This run uses the IHP SG13G2 PDK with a modified .lib file. The gates' delay, capacitance and power values were changed, so the results differ from those of the original IHP SG13G2. The other PDK files (.lef, .gds, wire RC) are unchanged.

## config.mk

```make
export PLATFORM = ihp-sg13g2
export DESIGN_NAME = datasg_pkt
export DESIGN_NICKNAME = d
export VERILOG_FILES = /design/src/rtl/datasg_pkg.sv /design/src/rtl/datasg_fifo.sv /design/src/rtl/datasg_pkt.sv
export SDC_FILE = /design/constraint.sdc
export NUM_CORES = 1
export LEC_CHECK = 0
export BUFFER_PORTS_ARGS = -buffer_cell sg13g2_buf_2
export CORE_UTILIZATION = 51
export DETAILED_ROUTE_END_ITERATION = 10
export LIB_FILES = /design/modified/sg13g2_stdcell_typ_1p20V_25C.lib
export PLACE_DENSITY = 0.75
export SKIP_CTS_REPAIR_TIMING = 1
export SLEW_MARGIN = 20
export SYNTH_ARGS = -nofsm -noshare
export SYNTH_HDL_FRONTEND = slang
export SYNTH_SLANG_ARGS = --single-unit
export TNS_END_PERCENT = 1
```

## constraint.sdc

```tcl
create_clock -name clk -period 2.1 [get_ports clk]
set_clock_uncertainty 0.15 [all_clocks]
set_input_delay 0.105 -clock clk [delete_from_list [all_inputs] [get_ports clk]]
set_output_delay 0.105 -clock clk [all_outputs]
set_load 0.01 [all_outputs]
```

## src/rtl/datasg_pkg.sv

```systemverilog
// Shared types and default sizing for the packet write-data segmenter.
package datasg_pkg;

  typedef enum logic [1:0] {
    IDLE = 2'd0,
    REQ  = 2'd1,
    XFER = 2'd2
  } state_t;

  localparam int DATA_W_DEF = 64;
  localparam int ADDR_W_DEF = 12;
  localparam int DES_W_DEF  = 4;
  localparam int PRI_W_DEF  = 3;
  localparam int DEPTH_DEF  = 16;
  localparam int LEN_W_DEF  = 8;

endpackage

```

## src/rtl/datasg_fifo.sv

```systemverilog
// Synchronous FIFO with show-ahead read data; full/empty/count come from a registered occupancy count.
module datasg_fifo #(
  parameter int W     = 8,
  parameter int DEPTH = 16,
  parameter int AW    = $clog2(DEPTH),
  parameter int CW    = $clog2(DEPTH) + 1
) (
  input  logic          clk,
  input  logic          rst,
  input  logic          push,
  input  logic [W-1:0]  push_data,
  input  logic          pop,
  output logic [W-1:0]  pop_data,
  output logic          full,
  output logic          empty,
  output logic [CW-1:0] count
);

  logic [W-1:0]  mem [DEPTH];
  logic [AW-1:0] wr_ptr;
  logic [AW-1:0] rd_ptr;

  logic do_push;
  logic do_pop;

  assign do_push  = push && !full;
  assign do_pop   = pop && !empty;
  assign full     = (count == CW'(DEPTH));
  assign empty    = (count == '0);
  assign pop_data = mem[rd_ptr];

  always_ff @(posedge clk) begin
    if (do_push) begin
      mem[wr_ptr] <= push_data;
    end
  end

  always_ff @(posedge clk) begin
    if (rst) begin
      wr_ptr <= '0;
      rd_ptr <= '0;
      count  <= '0;
    end else begin
      if (do_push) begin
        wr_ptr <= wr_ptr + AW'(1);
      end
      if (do_pop) begin
        rd_ptr <= rd_ptr + AW'(1);
      end
      if (do_push && !do_pop) begin
        count <= count + CW'(1);
      end else if (do_pop && !do_push) begin
        count <= count - CW'(1);
      end
    end
  end

endmodule

```

## src/rtl/datasg_pkt.sv

```systemverilog
// Buffers ingress packet beats, arbitrates for the SRAM write port and streams them to wrapping addresses,
// reporting start address and length of each finished packet.
module datasg_pkt
  import datasg_pkg::*;
#(
  parameter int DATA_W = DATA_W_DEF,
  parameter int ADDR_W = ADDR_W_DEF,
  parameter int DES_W  = DES_W_DEF,
  parameter int PRI_W  = PRI_W_DEF,
  parameter int DEPTH  = DEPTH_DEF,
  parameter int LEN_W  = LEN_W_DEF
) (
  input  logic              clk,
  input  logic              rst,
  input  logic              in_valid,
  output logic              in_ready,
  input  logic [DATA_W-1:0] in_data,
  input  logic              in_sop,
  input  logic              in_eop,
  input  logic [PRI_W-1:0]  in_priority,
  input  logic [DES_W-1:0]  in_des,
  output logic              request,
  input  logic              grant,
  input  logic              busy,
  output logic              wr_valid,
  output logic [ADDR_W-1:0] wr_addr,
  output logic [DATA_W-1:0] wr_data,
  output logic [PRI_W-1:0]  wr_priority,
  output logic [DES_W-1:0]  wr_des,
  output logic              pkt_done,
  output logic [ADDR_W-1:0] pkt_addr,
  output logic [LEN_W-1:0]  pkt_len
);

  localparam int EW = 2 + PRI_W + DES_W + DATA_W;
  localparam int CW = $clog2(DEPTH) + 1;

  state_t state;
  state_t state_nxt;

  logic [EW-1:0]     head;
  logic              fifo_full;
  logic              fifo_empty;
  logic [CW-1:0]     fifo_count;
  logic              push;
  logic              pop;
  logic [CW-1:0]     eop_cnt;
  logic [ADDR_W-1:0] wptr;
  logic [ADDR_W-1:0] start_addr;
  logic [LEN_W-1:0]  len_cnt;

  logic              h_sop;
  logic              h_eop;
  logic [PRI_W-1:0]  h_pri;
  logic [DES_W-1:0]  h_des;
  logic [DATA_W-1:0] h_data;

  assign in_ready = !fifo_full;
  assign push     = in_valid && !fifo_full;
  assign pop      = (state == XFER) && !busy && !fifo_empty;
  assign request  = (state != IDLE);

  assign h_sop  = head[EW-1];
  assign h_eop  = head[EW-2];
  assign h_pri  = head[DES_W+DATA_W +: PRI_W];
  assign h_des  = head[DATA_W +: DES_W];
  assign h_data = head[DATA_W-1:0];

  datasg_fifo #(.W(EW), .DEPTH(DEPTH)) u_fifo (
    .clk       (clk),
    .rst       (rst),
    .push      (push),
    .push_data ({in_sop, in_eop, in_priority, in_des, in_data}),
    .pop       (pop),
    .pop_data  (head),
    .full      (fifo_full),
    .empty     (fifo_empty),
    .count     (fifo_count)
  );

  always_ff @(posedge clk) begin
    if (rst) begin
      eop_cnt <= '0;
    end else if (push && in_eop && !(pop && h_eop)) begin
      eop_cnt <= eop_cnt + CW'(1);
    end else if (pop && h_eop && !(push && in_eop)) begin
      eop_cnt <= eop_cnt - CW'(1);
    end
  end

  always_ff @(posedge clk) begin
    if (rst) begin
      state <= IDLE;
    end else begin
      state <= state_nxt;
    end
  end

  // A full FIFO with no eop inside is an oversized packet: start writing it anyway.
  always_comb begin
    state_nxt = state;
    case (state)
      IDLE:    if (eop_cnt != '0 || fifo_count == CW'(DEPTH)) state_nxt = REQ;
      REQ:     if (grant) state_nxt = XFER;
      XFER:    if (pop && h_eop) state_nxt = IDLE;
      default: state_nxt = IDLE;
    endcase
  end

  always_ff @(posedge clk) begin
    if (rst) begin
      wr_valid    <= 1'b0;
      wr_addr     <= '0;
      wr_data     <= '0;
      wr_priority <= '0;
      wr_des      <= '0;
      pkt_done    <= 1'b0;
      pkt_addr    <= '0;
      pkt_len     <= '0;
      wptr        <= '0;
      start_addr  <= '0;
      len_cnt     <= '0;
    end else begin
      wr_valid <= pop;
      pkt_done <= pop && h_eop;
      if (pop) begin
        wr_addr <= wptr;
        wr_data <= h_data;
        wptr    <= wptr + ADDR_W'(1);
        if (h_sop) begin
          wr_priority <= h_pri;
          wr_des      <= h_des;
          start_addr  <= wptr;
          len_cnt     <= LEN_W'(1);
        end else begin
          len_cnt <= len_cnt + LEN_W'(1);
        end
        if (h_eop) begin
          pkt_addr <= h_sop ? wptr : start_addr;
          pkt_len  <= h_sop ? LEN_W'(1) : len_cnt + LEN_W'(1);
        end
      end
    end
  end

endmodule

```

## ihp-sg13g2_excerpts/config.mk

```make
# Excerpt of ihp-sg13g2/config.mk
# The design's config.mk overrides what is set with ?=.
export DONT_USE_CELLS += \
sg13g2_lgcp_1 \
sg13g2_sighold \
sg13g2_slgcp_1 \
sg13g2_dfrbp_2
export MIN_ROUTING_LAYER    ?= Metal2
export MAX_ROUTING_LAYER    ?= Metal5
```

## ihp-sg13g2_excerpts/tech.lef

```lef
# Excerpt of ihp-sg13g2/lef/sg13g2_tech.lef
LAYER Metal2
  TYPE ROUTING ;
  DIRECTION VERTICAL ;
  PITCH 0.48 ;
  WIDTH 0.20 ;
END Metal2
LAYER Metal3
  TYPE ROUTING ;
  DIRECTION HORIZONTAL ;
  PITCH 0.42 ;
  WIDTH 0.20 ;
END Metal3
LAYER Metal4
  TYPE ROUTING ;
  DIRECTION VERTICAL ;
  PITCH 0.48 ;
  WIDTH 0.20 ;
END Metal4
LAYER Metal5
  TYPE ROUTING ;
  DIRECTION HORIZONTAL ;
  PITCH 0.42 ;
  WIDTH 0.20 ;
END Metal5
# Excerpt of ihp-sg13g2/lef/sg13g2_stdcell.lef
SITE CoreSite
  CLASS CORE ;
  SIZE 0.48 BY 3.78 ;
END CoreSite
```

## ihp-sg13g2_excerpts/setRC.tcl

```tcl
# Excerpt of ihp-sg13g2/setRC.tcl
# kohm/um and pF/um, for estimates until the routed wires are extracted.
set_layer_rc -layer Metal2 -resistance 2.53519E-03 -capacitance 1.69121E-04
set_layer_rc -layer Metal3 -resistance 1.54329E-03 -capacitance 1.82832E-04
set_layer_rc -layer Metal4 -resistance 6.31424E-04 -capacitance 1.66454E-04
set_layer_rc -layer Metal5 -resistance 6.84051E-04 -capacitance 8.57431E-05
set_wire_rc -signal -resistance 2.07259E-03 -capacitance 1.73072E-04
set_wire_rc -clock -resistance 2.48603E-03 -capacitance 1.44812E-04
```

## ihp-sg13g2_excerpts/modified/cells.lib

```liberty
/* modified .lib (not the original values) */
/* Excerpt of the modified library that the flow read. Cells: for some kinds of gate, the type with
   the most instances after synthesis (run 1). Some cells of the worst setup path after synthesis
   (run 1) are included. Delay tables are given for some arcs of that path, cut to the rows and
   columns near its slews and loads. Where several tables fit an arc's edges, the slowest sets its
   delay; tables that set no delay on this path are left out. The other tables are samples, cut to
   their first index points. Other cells, attributes and tables are omitted. */
/* /design/modified/sg13g2_stdcell_typ_1p20V_25C.lib (modified) */
library (sg13g2_stdcell_typ_1p20V_25C) {
  delay_model : table_lookup;
  capacitive_load_unit (1,pf);
  leakage_power_unit : "1pW";
  time_unit : "1ns";
  voltage_unit : "1V";
  nom_voltage : 1.2;
  power_lut_template (POWER_7x7ds1) {
    variable_1 : input_transition_time;
    variable_2 : total_output_net_capacitance;
  }
  lu_table_template (TIMING_DELAY_7x7ds1) {
    variable_1 : input_net_transition;
    variable_2 : total_output_net_capacitance;
  }
  power_lut_template (passive_POWER_7x1ds1) {
    variable_1 : input_transition_time;
  }
  cell (sg13g2_a21o_2) {
    area : 14.5152;
    pin (X) {
      direction : "output";
      function : "((A1*A2)+B1)";
      timing () {
        related_pin : "A2";
        timing_sense : positive_unate;
        timing_type : combinational;
        when : "!B1";
        cell_fall (TIMING_DELAY_7x7ds1) {
          index_1 ("0.0186, 0.0966");
          index_2 ("0.001, 0.0468");
          values ( \
            "0.126943, 0.205121", \
            "0.159322, 0.23756" \
          );
        }
      }
    }
    pin (A1) {
      direction : "input";
      capacitance : 0.00313063;
      rise_capacitance : 0.00309381;
      fall_capacitance : 0.00316746;
    }
    pin (A2) {
      direction : "input";
      capacitance : 0.00312377;
      rise_capacitance : 0.00315301;
      fall_capacitance : 0.00309453;
    }
    pin (B1) {
      direction : "input";
      capacitance : 0.00296841;
      rise_capacitance : 0.00301889;
      fall_capacitance : 0.00291793;
    }
  }
  cell (sg13g2_a21oi_1) {
    area : 9.072;
    cell_leakage_power : 157.978;
    pin (Y) {
      direction : "output";
      function : "!((A1*A2)+B1)";
    }
    pin (A1) {
      direction : "input";
      capacitance : 0.00325503;
      rise_capacitance : 0.00322479;
      fall_capacitance : 0.00328527;
    }
    pin (A2) {
      direction : "input";
      capacitance : 0.00329345;
      rise_capacitance : 0.00334349;
      fall_capacitance : 0.00324341;
    }
    pin (B1) {
      direction : "input";
      capacitance : 0.00310855;
      rise_capacitance : 0.0031847;
      fall_capacitance : 0.00303241;
    }
  }
  cell (sg13g2_and2_1) {
    area : 9.072;
    cell_leakage_power : 272.468;
    pin (X) {
      direction : "output";
      function : "(A*B)";
      timing () {
        related_pin : "A";
        timing_sense : positive_unate;
        timing_type : combinational;
        cell_rise (TIMING_DELAY_7x7ds1) {
          index_1 ("0.0186, 0.0966, 0.174");
          index_2 ("0.001, 0.0234");
          values ( \
            "0.0437563, 0.0891541", \
            "0.0650016, 0.111042", \
            "0.0789433, 0.125529" \
          );
        }
      }
    }
    pin (A) {
      direction : "input";
      capacitance : 0.00213575;
      rise_capacitance : 0.00213727;
      fall_capacitance : 0.00213422;
    }
    pin (B) {
      direction : "input";
      capacitance : 0.00213034;
      rise_capacitance : 0.00217518;
      fall_capacitance : 0.0020855;
    }
  }
  cell (sg13g2_buf_1) {
    area : 7.2576;
    cell_leakage_power : 164.372;
    pin (X) {
      direction : "output";
      function : "A";
    }
    pin (A) {
      direction : "input";
      capacitance : 0.00271607;
      rise_capacitance : 0.00275128;
      fall_capacitance : 0.00268086;
    }
  }
  cell (sg13g2_buf_16) {
    area : 45.36;
    pin (X) {
      direction : "output";
      function : "A";
      timing () {
        related_pin : "A";
        timing_sense : positive_unate;
        timing_type : combinational;
        cell_rise (TIMING_DELAY_7x7ds1) {
          index_1 ("0.0186, 0.0966, 0.174");
          index_2 ("0.001, 0.3744, 0.624");
          values ( \
            "0.0453354, 0.105253, 0.140942", \
            "0.0758241, 0.136709, 0.172323", \
            "0.0956011, 0.158118, 0.193575" \
          );
        }
      }
    }
    pin (A) {
      direction : "input";
      capacitance : 0.0204599;
      rise_capacitance : 0.020803;
      fall_capacitance : 0.0201168;
    }
  }
  cell (sg13g2_dfrbpq_1) {
    area : 48.9888;
    cell_leakage_power : 1373.29;
    pin (Q) {
      direction : "output";
      function : "IQ";
      timing () {
        related_pin : "CLK";
        timing_sense : non_unate;
        timing_type : rising_edge;
        cell_rise (TIMING_DELAY_7x7ds1) {
          index_1 ("0.0186, 0.0966");
          index_2 ("0.001, 0.0234");
          values ( \
            "0.14537, 0.206047", \
            "0.180311, 0.241523" \
          );
        }
      }
    }
    pin (CLK) {
      direction : "input";
      capacitance : 0.00315744;
      rise_capacitance : 0.00338506;
      fall_capacitance : 0.00289187;
      internal_power () {
        rise_power (passive_POWER_7x1ds1) {
          index_1 ("0.0186, 0.0966, 0.174");
          values ( \
            "0.0135876, 0.0131124, 0.0131449" \
          );
        }
      }
    }
    pin (D) {
      direction : "input";
      capacitance : 0.00161837;
      rise_capacitance : 0.00160686;
      fall_capacitance : 0.00162988;
    }
    pin (RESET_B) {
      direction : "input";
      capacitance : 0.00579879;
      rise_capacitance : 0.00581011;
      fall_capacitance : 0.00578935;
    }
    ff (IQ,IQN) {
      clear : "RESET_B'";
      clocked_on : "CLK";
      next_state : "D";
    }
  }
  cell (sg13g2_inv_1) {
    area : 5.4432;
    cell_leakage_power : 120.336;
    pin (Y) {
      direction : "output";
      function : "!(A)";
      timing () {
        related_pin : "A";
        timing_sense : negative_unate;
        timing_type : combinational;
        cell_rise (TIMING_DELAY_7x7ds1) {
          index_1 ("0.0186, 0.0966, 0.174");
          index_2 ("0.001, 0.0234");
          values ( \
            "0.0193308, 0.0798031", \
            "0.0374434, 0.119736", \
            "0.0464917, 0.151368" \
          );
        }
      }
    }
    pin (A) {
      direction : "input";
      capacitance : 0.00272408;
      rise_capacitance : 0.00277324;
      fall_capacitance : 0.00267492;
    }
  }
  cell (sg13g2_mux2_1) {
    area : 18.144;
    cell_leakage_power : 408.923;
    pin (X) {
      direction : "output";
      function : "(!S*A0)+(S*A1)";
      timing () {
        related_pin : "S";
        timing_sense : negative_unate;
        timing_type : combinational;
        when : "(A0 * !A1)";
        cell_fall (TIMING_DELAY_7x7ds1) {
          index_1 ("0.0186, 0.0966");
          index_2 ("0.001, 0.0234");
          values ( \
            "0.108113, 0.159654", \
            "0.134154, 0.185638" \
          );
        }
      }
      internal_power () {
        related_pin : "S";
        rise_power (POWER_7x7ds1) {
          index_1 ("0.0186, 0.0966, 0.174");
          index_2 ("0.001, 0.0234");
          values ( \
            "0.0106198, 0.0110651", \
            "0.010513, 0.0109357", \
            "0.0104764, 0.0108163" \
          );
        }
      }
    }
    pin (A0) {
      direction : "input";
      capacitance : 0.00283616;
      rise_capacitance : 0.00287947;
      fall_capacitance : 0.00279284;
    }
    pin (A1) {
      direction : "input";
      capacitance : 0.0029423;
      rise_capacitance : 0.00298544;
      fall_capacitance : 0.00289917;
    }
    pin (S) {
      direction : "input";
      capacitance : 0.00515132;
      rise_capacitance : 0.00519852;
      fall_capacitance : 0.00510411;
    }
  }
  cell (sg13g2_nand2_1) {
    area : 7.2576;
    cell_leakage_power : 130.805;
    pin (Y) {
      direction : "output";
      function : "!(A*B)";
      timing () {
        related_pin : "A";
        timing_sense : negative_unate;
        timing_type : combinational;
        cell_rise (TIMING_DELAY_7x7ds1) {
          index_1 ("0.0186, 0.0966, 0.174");
          index_2 ("0.001, 0.0234");
          values ( \
            "0.0179472, 0.0686196", \
            "0.0345274, 0.102315", \
            "0.0428016, 0.129013" \
          );
        }
      }
      internal_power () {
        related_pin : "B";
        rise_power (POWER_7x7ds1) {
          index_1 ("0.0186, 0.0966, 0.174");
          index_2 ("0.001, 0.0234, 0.039");
          values ( \
            "0.00220587, 0.00237271, 0.0023448", \
            "0.00203336, 0.00221878, 0.00222465", \
            "0.00216492, 0.00214904, 0.002191" \
          );
        }
      }
    }
    pin (A) {
      direction : "input";
      capacitance : 0.00305909;
      rise_capacitance : 0.0031033;
      fall_capacitance : 0.00301487;
    }
    pin (B) {
      direction : "input";
      capacitance : 0.00315681;
      rise_capacitance : 0.00328179;
      fall_capacitance : 0.00303181;
    }
  }
  cell (sg13g2_nor2_1) {
    area : 7.2576;
    cell_leakage_power : 187.407;
    pin (Y) {
      direction : "output";
      function : "!(A+B)";
    }
    pin (A) {
      direction : "input";
      capacitance : 0.00310149;
      rise_capacitance : 0.00307242;
      fall_capacitance : 0.00313056;
    }
    pin (B) {
      direction : "input";
      capacitance : 0.00297744;
      rise_capacitance : 0.00305263;
      fall_capacitance : 0.00290225;
    }
  }
  cell (sg13g2_nor3_2) {
    area : 16.3296;
    pin (Y) {
      direction : "output";
      function : "!(A+B+C)";
      timing () {
        related_pin : "C";
        timing_sense : negative_unate;
        timing_type : combinational;
        cell_rise (TIMING_DELAY_7x7ds1) {
          index_1 ("0.0186, 0.0966, 0.174");
          index_2 ("0.001, 0.0468, 0.078");
          values ( \
            "0.0412051, 0.225638, 0.347776", \
            "0.0618794, 0.251727, 0.374502", \
            "0.0745741, 0.278969, 0.401693" \
          );
        }
      }
    }
    pin (A) {
      direction : "input";
      capacitance : 0.00587488;
      rise_capacitance : 0.00580779;
      fall_capacitance : 0.00594198;
    }
    pin (B) {
      direction : "input";
      capacitance : 0.00586684;
      rise_capacitance : 0.00586515;
      fall_capacitance : 0.00586851;
    }
    pin (C) {
      direction : "input";
      capacitance : 0.00568329;
      rise_capacitance : 0.00585801;
      fall_capacitance : 0.00550855;
    }
  }
  cell (sg13g2_o21ai_1) {
    area : 9.072;
    cell_leakage_power : 245.682;
    pin (Y) {
      direction : "output";
      function : "!((A1+A2)*B1)";
      timing () {
        related_pin : "A1";
        timing_sense : negative_unate;
        timing_type : combinational;
        cell_rise (TIMING_DELAY_7x7ds1) {
          index_1 ("0.0186, 0.0966, 0.174");
          index_2 ("0.001, 0.0234");
          values ( \
            "0.046789, 0.156539", \
            "0.0667438, 0.179222", \
            "0.0797188, 0.198635" \
          );
        }
      }
    }
    pin (A1) {
      direction : "input";
      capacitance : 0.00401214;
      rise_capacitance : 0.00412237;
      fall_capacitance : 0.00390191;
    }
    pin (A2) {
      direction : "input";
      capacitance : 0.00397531;
      rise_capacitance : 0.00419777;
      fall_capacitance : 0.00375286;
    }
    pin (B1) {
      direction : "input";
      capacitance : 0.00381946;
      rise_capacitance : 0.00392655;
      fall_capacitance : 0.00371237;
    }
  }
  cell (sg13g2_or3_1) {
    area : 12.7008;
    cell_leakage_power : 174.35;
    pin (X) {
      direction : "output";
      function : "(A+B+C)";
      timing () {
        related_pin : "A";
        timing_sense : positive_unate;
        timing_type : combinational;
        cell_rise (TIMING_DELAY_7x7ds1) {
          index_1 ("0.0186, 0.0966, 0.174");
          index_2 ("0.001, 0.0234");
          values ( \
            "0.0484173, 0.0991478", \
            "0.0790815, 0.130108", \
            "0.0999292, 0.151774" \
          );
        }
      }
    }
    pin (A) {
      direction : "input";
      capacitance : 0.00313902;
      rise_capacitance : 0.00315182;
      fall_capacitance : 0.00312623;
    }
    pin (B) {
      direction : "input";
      capacitance : 0.00305843;
      rise_capacitance : 0.0031029;
      fall_capacitance : 0.00301396;
    }
    pin (C) {
      direction : "input";
      capacitance : 0.00290773;
      rise_capacitance : 0.00302426;
      fall_capacitance : 0.0027912;
    }
  }
  cell (sg13g2_tiehi) {
    area : 7.2576;
    cell_leakage_power : 101.616;
    pin (L_HI) {
      direction : "output";
      function : "1";
    }
  }
  cell (sg13g2_xnor2_1) {
    area : 14.5152;
    cell_leakage_power : 290.203;
    pin (Y) {
      direction : "output";
      function : "!(A^B)";
      timing () {
        related_pin : "A";
        timing_sense : non_unate;
        timing_type : combinational;
        cell_rise (TIMING_DELAY_7x7ds1) {
          index_1 ("0.0186, 0.0966, 0.174");
          index_2 ("0.001, 0.0234");
          values ( \
            "0.0522203, 0.178958", \
            "0.0786603, 0.20984", \
            "0.0950853, 0.236512" \
          );
        }
      }
    }
    pin (A) {
      direction : "input";
      capacitance : 0.00612775;
      rise_capacitance : 0.00616393;
      fall_capacitance : 0.00609157;
    }
    pin (B) {
      direction : "input";
      capacitance : 0.00554626;
      rise_capacitance : 0.00556947;
      fall_capacitance : 0.00552304;
    }
  }
}
```

(results with the modified .lib)
# --- The excerpt's cells in the synthesized netlist (run 1) ---
synth_cell_usage:
  columns: ["cell_type", "count", "total_area_um2"]
  rows:
  - ["dfrbpq_1", 1329, 65106.1]
  - ["mux2_1", 1192, 21627.6]
  - ["nand2_1", 215, 1560.4]
  - ["buf_1", 214, 1553.1]
  - ["a21oi_1", 111, 1007.0]
  - ["nor2_1", 51, 370.1]
  - ["buf_16", 29, 1315.4]
  - ["xnor2_1", 17, 246.8]
  - ["o21ai_1", 14, 127.0]
  - ["or3_1", 9, 114.3]
  - ["and2_1", 8, 72.6]
  - ["inv_1", 6, 32.7]
  - ["nor3_2", 4, 65.3]
  - ["a21o_2", 1, 14.5]
  - ["tiehi", 1, 7.3]
  - ["other types (22)", 700, 18497.6]
  - ["all cells", 3901, 111717.8]

# --- Slew, load and delay along the worst setup path after synthesis (run 1) ---
# Ideal clock, no wire load.
synth_launch:
  kind: "flip-flop to flip-flop"
  launch_clk_at_ns: 0.0000
synth_path_arcs:
  columns: ["cell_type", "pins", "edges", "input_slew_ns", "fanout", "load_pF", "arc_delay_ns"]
  rows:
  - ["dfrbpq_1", "CLK -> Q", "rise -> rise", 0.0000, 1, 0.0208, 0.1906]
  - ["buf_16", "A -> X", "rise -> rise", 0.0866, 7, 0.0286, 0.0764]
  - ["nor4_2", "A -> Y", "rise -> fall", 0.0196, 4, 0.0184, 0.0442]
  - ["a21o_2", "A2 -> X", "fall -> fall", 0.0436, 1, 0.0101, 0.1529]
  - ["buf_8", "A -> X", "fall -> fall", 0.0417, 5, 0.0232, 0.0664]
  - ["nor3_2", "C -> Y", "fall -> rise", 0.0203, 4, 0.0217, 0.1251]
  - ["nor2b_2", "B_N -> Y", "rise -> rise", 0.1522, 1, 0.0104, 0.1449]
  - ["buf_8", "A -> X", "rise -> rise", 0.0565, 2, 0.0312, 0.0698]
  - ["buf_16", "A -> X", "rise -> rise", 0.0248, 9, 0.1404, 0.0702]
  - ["buf_16", "A -> X", "rise -> rise", 0.0394, 10, 0.0520, 0.0617]
  - ["mux2_1", "S -> X", "rise -> fall", 0.0225, 1, 0.0016, 0.1108]
synth_path_end:
  arrival_ns: 1.1129
  required_ns: 1.8387
  setup_slack_ns: 0.7257

(results with the modified .lib)
==> results.ini, run 1 <==
[power]
p_per_area_nw_per_um2 = 603
seqPwrFrac_pct = 58.6
combPwrFrac_pct = 5.6
power.internal_mw = 69.4
p_sw_share_pct = 13.8
power.leakage_nw = 11400
ir_drop_v = 0.0164
power_switching_mw = 11.1
power.clock.fraction_pct = 35.8

[floorplanning]
fp-row-count = 123
die_area_sq_um = 253000
die_x_um = 503
start_util_pct = 51.4
core_sq_um = 217000
nWellTaps = 0
io_pins = 185
die_height_um = 503

[cts]
cts_buffer_depth = 4
clock_latency_ns = 0.35
cts_tree = done
cts_root_buf = buf_16
htree_num_levels = 5
path_clk_slew_ns = 0.02
clock-sinks = 1329
cts_made_buffers = 216

[critical_path]
slowest_stage = dfrbpq_1
path_buf_inv = 4
reg2reg_to = pkt_addr[8]$_SDFFE_PP0P_
worstPathMaxFanout = 8
cp.required_ns = 2.17
reg2reg_depth = 10
cpPeakStageDelay_ns = 0.40
cp_top_family = buffers and inverters
reg2reg_slack_ns = 0.19
crit_chain = buf_2 -> mux4_1 -> nor2_1 -> nor3_1 -> o21ai_1 -> buf_8 -> buf_1 -> buf_1 -> nor2_1 -> nor3_1
path_class = reg2reg
cp-end-kind = flop
critPathLaunchType = flop
cp.arrival_ns = 1.98

[final_layout]
fin_cells = 5865
syn_to_final_growth_pct = 19.5
diodes = 0
fin_nets = 5936
layout-drive-gt1-share_pct = 9.67

[hold_path]
min-delay-start = in_data[32]
whs_endpoint = u_fifo.mem[4][32]$_DFFE_PP_
hold_class = in2reg
hold_depth = 3

[timing]
min_period_over_period_pct = 90.8
max_freq_mhz = 524
rsz0062_at_grt = no
worst_pin_slew_ns = 0.846
drv_fanout = 1
hold_viol = 0
finalCriticalPeriod_ns = 1.91
setup_viol = 0
hold_slack_ns = 0.0775
final_max_slew_viol_count = 0
fin_tns_setup_ns = 0
slew_headroom_pct = 66.2

[logic_synthesis]
ys_types = 37
yosys_register_bits = 1329
syn-mean-instance-area_sq_um = 28.6
dominantRegCellSynth = dfrbpq_1
ys_warn_count = 1
syn_inst = 3901
synth_area_sq_um = 112000
ys_seq_area_share_pct = 58.3

[detailed_routing]
ant_nets = 0
first_pass_iters = 5
num_vias = 34600
wl_um = 202000
drcViolationCount = 0
vias_per_cell = 5.90
wl_per_cell_um = 34.4
drtIter0Drc = 1398

[placement]
dp.cells = 5550
io_buffers = 184
dp_hpwl_um = 148000
place_congestion = 0.459

[grt]
grtUsageTotal_pct = 10.1
overflow = 0
grt_pass1_vias = 38000
grt_first_pass_wirelength_um = 299000
antenna_found_initial = 1
grt_max_degree = 17

[run_status]
violations = max-fanout violations
status = complete, but fails checks

[run]
maxCapViolCount = 0

[layout by cell type (no fill, tap or decap), drive strengths merged]
cell,count
a21o,1
a21oi,113
a22oi,6
and2,8
and3,7
and4,1
buf,1001
dfrbpq,1329
dlygate4sd3,90
inv,6
mux2,1192
mux4,362
nand2,222
nand2b,7
nand3,6
nand4,6
nor2,56
nor2b,30
nor3,28
nor4,4
o21ai,14
or2,1
or3,9
or4,5
tiehi,1329
xnor2,17
xor2,15
[worst max path at each step]
stage | startpoint | slack, ns | end | depth (start not counted)
final | flop | 0.19 | pkt_addr[8]$_SDFFE_PP0P_ | 10
after global routing | u_fifo.count[0]$_SDFFE_PP0P_ | 0.05 | u_fifo.mem[12][37]$_DFFE_PP_ | 6
after floorplan | u_fifo.count[0]$_SDFFE_PP0P_ | 0.73 | u_fifo.mem[11][12]$_DFFE_PP_ | 10
after CTS | u_fifo.count[0]$_SDFFE_PP0P_ | 0.15 | u_fifo.mem[12][38]$_DFFE_PP_ | 6
after global placement | u_fifo.count[0]$_SDFFE_PP0P_ | 0.18 | u_fifo.mem[12][38]$_DFFE_PP_ | 6
after detailed placement | u_fifo.count[0]$_SDFFE_PP0P_ | 0.17 | u_fifo.mem[12][50]$_DFFE_PP_ | 6
[cell usage after synthesis (6+ instances only)]
cell / instances / area (sq um)
nor3_1: 24 / 218
nand3_1: 6 / 54.4
a22oi_1: 6 / 65.1
xor2_1: 15 / 218
and3_1: 7 / 88.9
nor2_1: 51 / 370
buf_4: 46 / 668
inv_1: 6 / 32.7
buf_16: 29 / 1320
o21ai_1: 14 / 127
nand4_1: 6 / 65.3
buf_8: 79 / 1860
buf_1: 214 / 1550
a21oi_1: 111 / 1010
buf_2: 87 / 789
nor2b_1: 28 / 254
xnor2_1: 17 / 247
dfrbpq_1: 1329 / 65100
nand2_1: 215 / 1560
nand2_2: 7 / 76.2
or3_1: 9 / 114
and2_1: 8 / 72.6
mux4_1: 362 / 13800
mux2_1: 1192 / 21600
[cells by family after synthesis]
group / after synthesis / share of synthesized area (%)
compound gates: 134 / 1.11
buf+inv: 461 / 5.57
mux: 1554 / 31.7
simple gates: 390 / 2.91
flops: 1329 / 58.3
xor+xnor: 32 / 0.416
other cells: 1 / 0.00650
[worst reg2reg max path, stage by stage (launching register included)]
cell	delay, ns
dfrbpq_1	0.40
buf_2	0.21
mux4_1	0.12
nor2_1	0.05
nor3_1	0.04
o21ai_1	0.26
buf_8	0.13
buf_1	0.13
buf_1	0.14
nor2_1	0.06
nor3_1	0.10
[per-stage QoR]
step / util (%) / cell area (sq um) / total power [mW] / setup WS, ns
after detailed placement: 56.1 / 122000 / 51.8 / 0.172
after global routing: 61.4 / 133000 / 82.1 / 0.0481
final: 61.4 / 133000 / 80.5 / 0.193
after CTS: 60.7 / 132000 / 80.5 / 0.145
after global placement: 56.0 / 122000 / 51.6 / 0.184
after floorplan: - / 121000 / 50.9 / 0.726
[power by group through the flow]
| stage | combinational [mW] | clock, mW | sequential [mW] |
|---|---|---|---|
| after global routing | 4.88 | 29.8 | 47.4 |
| after global placement | 4.23 | 0 | 47.4 |
| after floorplan | 3.78 | 0 | 47.1 |
| final | 4.52 | 28.8 | 47.2 |
| after CTS | 4.36 | 28.9 | 47.2 |
| after detailed placement | 4.30 | 0 | 47.5 |
[cell type report]
type,count,area [sq um]
Sequential cell,1329,65100
Clock buffer,225,10200
Timing Repair Buffer,866,8140
Fill cell,9867,83900
Multi-Input combinational cell,2110,40400
Tie cell,1329,9650
Inverter,6,32.7
[sequential cells by signal, summed over array words and instances (netlist names), 5 cells and up, named ones only]
signal,flops
wr_addr,12
pkt_len,8
len_cnt,8
wptr,12
u_fifo.count,5
u_fifo.mem,1168
wr_data,64
pkt_addr,12
start_addr,12
eop_cnt,5
[metal layers]
metal   up-vias  wire length, um  global-route usage (%)
Metal2    16100           108000                    24.0
Metal4        4             2170                  0.0996
Metal1    18300                -                       -
Metal3      261            91700                    16.9
Metal5        -               39                       0
(Power assumes the default switching activity.)
==> run 2: changes to the inputs <==
- CORE_MARGIN: not set -> 22
- CTS_BUF_LIST: not set -> sg13g2_buf_8
(results with the modified .lib)
==> run 2 against run 1 <==
First-iteration DRC count down 4.4%. Hold slack worse by 0.0055 ns. Power down 14%. The run still ends with max-fanout violations unresolved. Largest power group unchanged. Critical path type unchanged. Core utilization down 2.1 points. Sequential share of layout area up 1.7 points. Routed wire length down 0.96%. Fmax up 4.5%.
==> results.ini, run 2 (same netlist as run 1, synthesis figures left out) <==
[floorplanning]
die_height_um = 512  ; was 503 um
start_util_pct = 51.4  ; unchanged
nWellTaps = 0  ; unchanged
core_sq_um = 217000  ; unchanged
die_x_um = 512  ; was 503 um
die_area_sq_um = 262000  ; was 253000 sq um
io_pins = 185  ; unchanged
fp-row-count = 123  ; unchanged

[detailed_routing]
vias_per_cell = 5.90  ; about the same
highest_layer = Metal5  ; unchanged
wl_metal2_um = 107000  ; was 108000 um
drtIter0Drc = 1336  ; was 1398
metal3_length_um = 91200  ; was 91700 um
first_pass_iters = 5  ; unchanged
num_vias = 34800  ; was 34600
metal4_length_um = 1250  ; was 2170 um
wl_per_cell_um = 33.9  ; was 34.4 um
drcViolationCount = 0  ; unchanged
wl_um = 200000  ; was 202000 um
ant_nets = 0  ; unchanged

[critical_path]
crit_top_cell = nor3_1
cpPeakStageDelay_ns = 0.33  ; was 0.40 ns
cp.required_ns = 2.22  ; was 2.17 ns
path_buf_inv = 2  ; was 4
cp-end-kind = flop  ; unchanged
cp_top_family = buffers and inverters  ; unchanged
path_class = reg2reg  ; unchanged
slowest_stage = dfrbpq_1  ; unchanged
crit_chain = buf_2 -> mux2_1 -> nor3_1 -> nor3_1 -> o21ai_1 -> buf_1 -> mux2_1 -> nor3_1  ; was buf_2 -> mux4_1 -> nor2_1 -> nor3_1 -> o21ai_1 -> buf_8 -> buf_1 -> buf_1 -> nor2_1 -> nor3_1
critPathLaunchType = flop  ; unchanged
cp.arrival_ns = 1.94  ; was 1.98 ns
worstPathMaxFanout = 8  ; unchanged

[power]
finalPower_mw = 68.9  ; was 80.5 mW
p_per_area_nw_per_um2 = 534  ; was 603 nW/um^2
power.leakage_nw = 11600  ; was 11400 nW
ir_drop_v = 0.0138  ; was 0.0164 V

[timing]
hold_viol = 0  ; unchanged
max_freq_mhz = 548  ; was 524 MHz
layout_setup_ws_ns = 0.276  ; was 0.193 ns
fin_tns_setup_ns = 0  ; unchanged
drv_fanout = 1  ; unchanged
slew_headroom_pct = 79.5  ; was 66.2%
final_max_slew_viol_count = 0  ; unchanged
rsz0062_at_grt = no  ; unchanged
finalCriticalPeriod_ns = 1.82  ; was 1.91 ns
setup_viol = 0  ; unchanged
min_period_over_period_pct = 86.9  ; was 90.8%
worst_pin_slew_ns = 0.515  ; was 0.846 ns

[placement]
dp_slack_ns = 0.274  ; was 0.172 ns
place_congestion = 0.504  ; was 0.459
dp_hpwl_um = 149000  ; was 148000 um
io_buffers = 184  ; unchanged

[run_status]
violations = max-fanout violations  ; unchanged
status = complete, but fails checks  ; unchanged

[final_layout]
largest_reg_flops = 1168  ; unchanged
largest_registers = u_fifo.mem x1168, wr_data x64  ; unchanged
syn_to_final_growth_pct = 15.4  ; was 19.5%
layout-drive-gt1-share_pct = 9.56  ; was 9.67%
diodes = 0  ; unchanged
layout_common_cells = dfrbpq_1 (1329), tiehi (1329), mux2_1 (1192), buf_1 (449), mux4_1 (362)  ; was dfrbpq_1 (1329), tiehi (1329), mux2_1 (1192), buf_1 (459), mux4_1 (362)
fin_nets = 5963  ; was 5936
fin_util_pct = 59.3  ; was 61.4%
largest_register = u_fifo.mem  ; unchanged

[cts]
clock-sinks = 1329  ; unchanged
htree_num_levels = 5  ; unchanged
cts_buffer_depth = 4  ; unchanged
cts_tree = done  ; unchanged
path_clk_slew_ns = 0.03  ; was 0.02 ns
cts_made_buffers = 216  ; unchanged
clock_latency_ns = 0.39  ; was 0.35 ns
cts_root_buf = buf_8  ; was buf_16

[grt]
grt_first_pass_wirelength_um = 296000  ; was 299000 um
grt_max_degree = 17  ; unchanged
grt_pass1_vias = 38000  ; about the same
grtUsageTotal_pct = 9.56  ; was 10.1%
overflow = 0  ; unchanged
antenna_found_initial = 2  ; was 1

[run]
maxCapViolCount = 0  ; unchanged

[hold_path]
hold_class = in2reg  ; unchanged

-- run 2: cell types whose count changed in the layout (fill, tap and decap cells not counted), sizes merged --
| cell | delta |
|---|---|
| dlygate4sd3 | +40 |
| inv | +2 |
| buf | -15 |
-- run 2: final timing paths --
kind | startpoint | endpoint | slack, ns | cells past startpoint
worst max-delay path | flop | eop_cnt[3]$_SDFFE_PP0P_ | 0.28 | 8
worst min-delay path | in_des[1] | u_fifo.mem[11][65]$_DFFE_PP_ | 0.07 | 3
worst max register to register | flop | eop_cnt[3]$_SDFFE_PP0P_ | 0.28 | 8
worst min register to register | pkt_len[3]$_SDFFE_PP0P_ | pkt_len[3]$_SDFFE_PP0P_ | 0.12 | 2
-- run 2: layer usage --
layer   vias to the layer above  GRT usage, %
Metal1                    18300             -
Metal2                    16300          22.9
Metal3                      231          16.0
Metal4                        4        0.0331
Metal5                        -             0
-- run 2: stage by stage --
stage,cells,hold slack (ns),cell area (sq um)
after floorplan,5229,0.0731,121000
after global placement,5537,0.106,122000
after detailed placement,5537,0.116,122000
after CTS,5762,-0.349,127000
after global routing,5892,-0.00898,129000
final,5892,0.0720,129000
-- run 2: final cells by class --
class | instances | area [sq um]
Fill cell | 10200 | 88400
Sequential cell | 1329 | 65100
Clock inverter | 2 | 23.6
Clock buffer | 223 | 5260
Timing Repair Buffer | 893 | 8520
Multi-Input combinational cell | 2110 | 40400
Tie cell | 1329 | 9650
Inverter | 6 | 32.7
-- run 2: report_power, final --
group          switching [mW]  internal [mW]
Combinational            1.58           2.97
Clock                    6.98           10.2
Sequential              0.888           46.2
-- run 2: worst min-delay path, stage by stage --
cell           delay [ns]
dlygate4sd3_1        0.30
buf_2                0.08
mux2_1               0.07
==> run 3: changes to the inputs <==
--- a/config.mk
+++ b/config.mk
@@ -12,2 +12,3 @@
 export DETAILED_ROUTE_END_ITERATION = 10
+export GPL_TIMING_DRIVEN = 0
 export LIB_FILES = /design/modified/sg13g2_stdcell_typ_1p20V_25C.lib
--- a/constraint.sdc
+++ b/constraint.sdc
@@ -4,2 +4,2 @@
 set_output_delay 0.105 -clock clk [all_outputs]
-set_load 0.01 [all_outputs]
+set_load 0.02 [all_outputs]
(results with the modified .lib)
==> run 3 against run 2 <==
The flow still finishes with violations (max-fanout violations). Non-clock buffer count up 91. Worst setup slack worse by 0.23 ns. Clock power barely moved. Combinational power increased by 7.5%. Register-to-register slack got worse by 0.23 ns. Global-route usage rose by 1.7 points. Hold slack better by 0.010 ns. Power increased by 0.71%. Cell area rose by 2.1%. Cell count increased by 1.5%. First-iteration DRC count grew 21%. Critical path type unchanged.
==> results.ini, run 3 (same netlist as run 1, synthesis figures left out) <==
[run_status]
status = complete, but fails checks  ; unchanged
violations = max-fanout violations  ; unchanged

[final_layout]
diodes = 0  ; unchanged
layout-drive-gt1-share_pct = 11.3  ; was 9.56%
fin_util_pct = 60.6  ; was 59.3%
fin_nets = 6054  ; was 5963
largest_registers = u_fifo.mem x1168, wr_data x64  ; unchanged
largest_reg_flops = 1168  ; unchanged
syn_to_final_growth_pct = 17.9  ; was 15.4%
fin_cells = 5983  ; was 5892
layout_common_cells = dfrbpq_1 (1329), tiehi (1329), mux2_1 (1192), buf_1 (472), mux4_1 (362)  ; was dfrbpq_1 (1329), tiehi (1329), mux2_1 (1192), buf_1 (449), mux4_1 (362)
largest_register = u_fifo.mem  ; unchanged

[detailed_routing]
ant_nets = 0  ; unchanged
vias_per_cell = 6.06  ; was 5.90
wl_per_cell_um = 39.1  ; was 33.9 um
wl_um = 234000  ; was 200000 um
num_vias = 36300  ; was 34800
drtIter0Drc = 1617  ; was 1336
drcViolationCount = 0  ; unchanged
first_pass_iters = 5  ; unchanged

[hold_path]
hold_depth = 4  ; was 3
min-delay-start = rst  ; was in_des[1]
whs_endpoint = pkt_addr[11]$_SDFFE_PP0P_  ; was u_fifo.mem[11][65]$_DFFE_PP_
hold_class = in2reg  ; unchanged

[grt]
grtUsagemetal4_pct = 0.309  ; was 0.0331%
top_usage_layer = Metal2  ; unchanged
overflow = 0  ; unchanged
grt_first_pass_wirelength_um = 333000  ; was 296000 um
metal3_usage_pct = 19.1  ; was 16.0%
grt_max_degree = 17  ; unchanged
antenna_found_initial = 6  ; was 2
grtUsageTotal_pct = 11.3  ; was 9.56%
metal2_usage_pct = 26.3  ; was 22.9%
grt_pass1_vias = 39000  ; was 38000

[critical_path]
reg2reg_slack_ns = 0.04  ; was 0.28 ns
cp.arrival_ns = 2.17  ; was 1.94 ns
cp-end-kind = flop  ; unchanged
path_class = reg2reg  ; unchanged
critPathLaunchType = flop  ; unchanged
reg2reg_to = wr_data[22]$_SDFFE_PP0P_  ; was eop_cnt[3]$_SDFFE_PP0P_
cp.required_ns = 2.22  ; about the same
worstPathMaxFanout = 8  ; unchanged
reg2reg_depth = 9  ; was 8

[power]
p_sw_share_pct = 14.1  ; was 13.7%
seqPwrFrac_pct = 67.9  ; was 68.4%
power_switching_mw = 9.79  ; was 9.45 mW
ir_drop_v = 0.0127  ; was 0.0138 V
power.internal_mw = 59.6  ; was 59.4 mW
power.clock.fraction_pct = 25.1  ; was 25.0%
p_per_area_nw_per_um2 = 527  ; was 534 nW/um^2
combPwrFrac_pct = 7.1  ; was 6.6%
finalPower_mw = 69.4  ; was 68.9 mW
power.leakage_nw = 11400  ; was 11600 nW

[timing]
hold_slack_ns = 0.0821  ; was 0.0720 ns
worst_pin_slew_ns = 0.612  ; was 0.515 ns
hold_viol = 0  ; unchanged
min_period_over_period_pct = 97.9  ; was 86.9%
layout_setup_ws_ns = 0.0438  ; was 0.276 ns
final_max_slew_viol_count = 0  ; unchanged
max_freq_mhz = 486  ; was 548 MHz
drv_fanout = 1  ; unchanged
slew_headroom_pct = 75.6  ; was 79.5%
finalCriticalPeriod_ns = 2.06  ; was 1.82 ns
setup_viol = 0  ; unchanged
rsz0062_at_grt = yes  ; was no

[cts]
htree_num_levels = 5  ; unchanged
clock-sinks = 1329  ; unchanged
cts_buffer_depth = 4  ; unchanged
cts_tree = done  ; unchanged
cts_root_buf = buf_8  ; unchanged
path_clk_slew_ns = 0.03  ; about the same
clock_latency_ns = 0.39  ; about the same
cts_made_buffers = 216  ; unchanged

[run]
maxCapViolCount = 0  ; unchanged

[floorplanning]
start_util_pct = 51.4  ; unchanged
fp-row-count = 123  ; unchanged
core_sq_um = 217000  ; unchanged
nWellTaps = 0  ; unchanged
io_pins = 185  ; unchanged
die_area_sq_um = 262000  ; unchanged
die_x_um = 512  ; unchanged
die_height_um = 512  ; unchanged

[placement]
io_buffers = 110  ; was 184
place_congestion = 0.505  ; was 0.504
dp_hpwl_um = 177000  ; was 149000 um
dp.cells = 5668  ; was 5537
dp_slack_ns = -0.415  ; was 0.274 ns

[run 3: cell count changes in the layout (fill, tap and decap cells not counted), sizes merged]
cell         change
dlygate4sd3     -42
inv              -1
buf            +134
[run 3: metal layers]
layer	vias up	share of wire [%]	wire [um]
Metal4	4	2.0	4750
Metal5	-	0.0098	23
Metal1	18500	-	-
Metal3	491	47	109000
Metal2	17300	51	120000
[run 3: cell type report]
type	instances	area, sq um
Fill cell	10000	85700
Sequential cell	1329	65100
Multi-Input combinational cell	2110	40400
Tie cell	1329	9650
Buffer	455	6190
Clock buffer	224	5280
Timing Repair Buffer	529	5030
Inverter	6	32.7
Clock inverter	1	10.9
[run 3: critical path, stage by stage, from the launching register on]
cell	delay, ns
dfrbpq_1	0.17
buf_4	0.08
buf_1	0.17
buf_2	0.16
buf_2	0.24
buf_1	0.18
buf_1	0.35
mux4_1	0.32
nand2_1	0.05
a21oi_1	0.06
[run 3: worst max-delay path by stage]
stage	slack, ns	end	cells past startpoint	startpoint
2_1_floorplan	0.73	u_fifo.mem[11][12]$_DFFE_PP_	10	u_fifo.count[0]$_SDFFE_PP0P_
4_1_cts	-0.44	u_fifo.mem[12][65]$_DFFE_PP_	12	u_fifo.count[0]$_SDFFE_PP0P_
6_report	0.04	wr_data[22]$_SDFFE_PP0P_	9	flop
5_1_grt	-0.02	wr_data[60]$_SDFFE_PP0P_	9	flop
3_3_place_gp	0.37	wr_data[35]$_SDFFE_PP0P_	8	flop
3_5_place_dp	-0.41	u_fifo.mem[12][71]$_DFFE_PP_	12	u_fifo.count[0]$_SDFFE_PP0P_
[run 3: stage by stage]
step	setup TNS, ns	area [sq um]
4_1_cts	-126.38	130000
2_1_floorplan	0	121000
6_report	0	132000
3_5_place_dp	-119.92	125000
5_1_grt	-0.0240	132000
3_3_place_gp	0	122000
[run 3: power groups by stage]
| stage | combinational [mW] | sequential, mW | clock [mW] |
|---|---|---|---|
| 3_5_place_dp | 4.68 | 47.4 | 0 |
| 6_report | 4.90 | 47.1 | 17.4 |
| 2_1_floorplan | 3.78 | 47.1 | 0 |
| 5_1_grt | 5.23 | 47.2 | 18.3 |
| 4_1_cts | 4.72 | 47.1 | 17.4 |
| 3_3_place_gp | 4.47 | 47.3 | 0 |
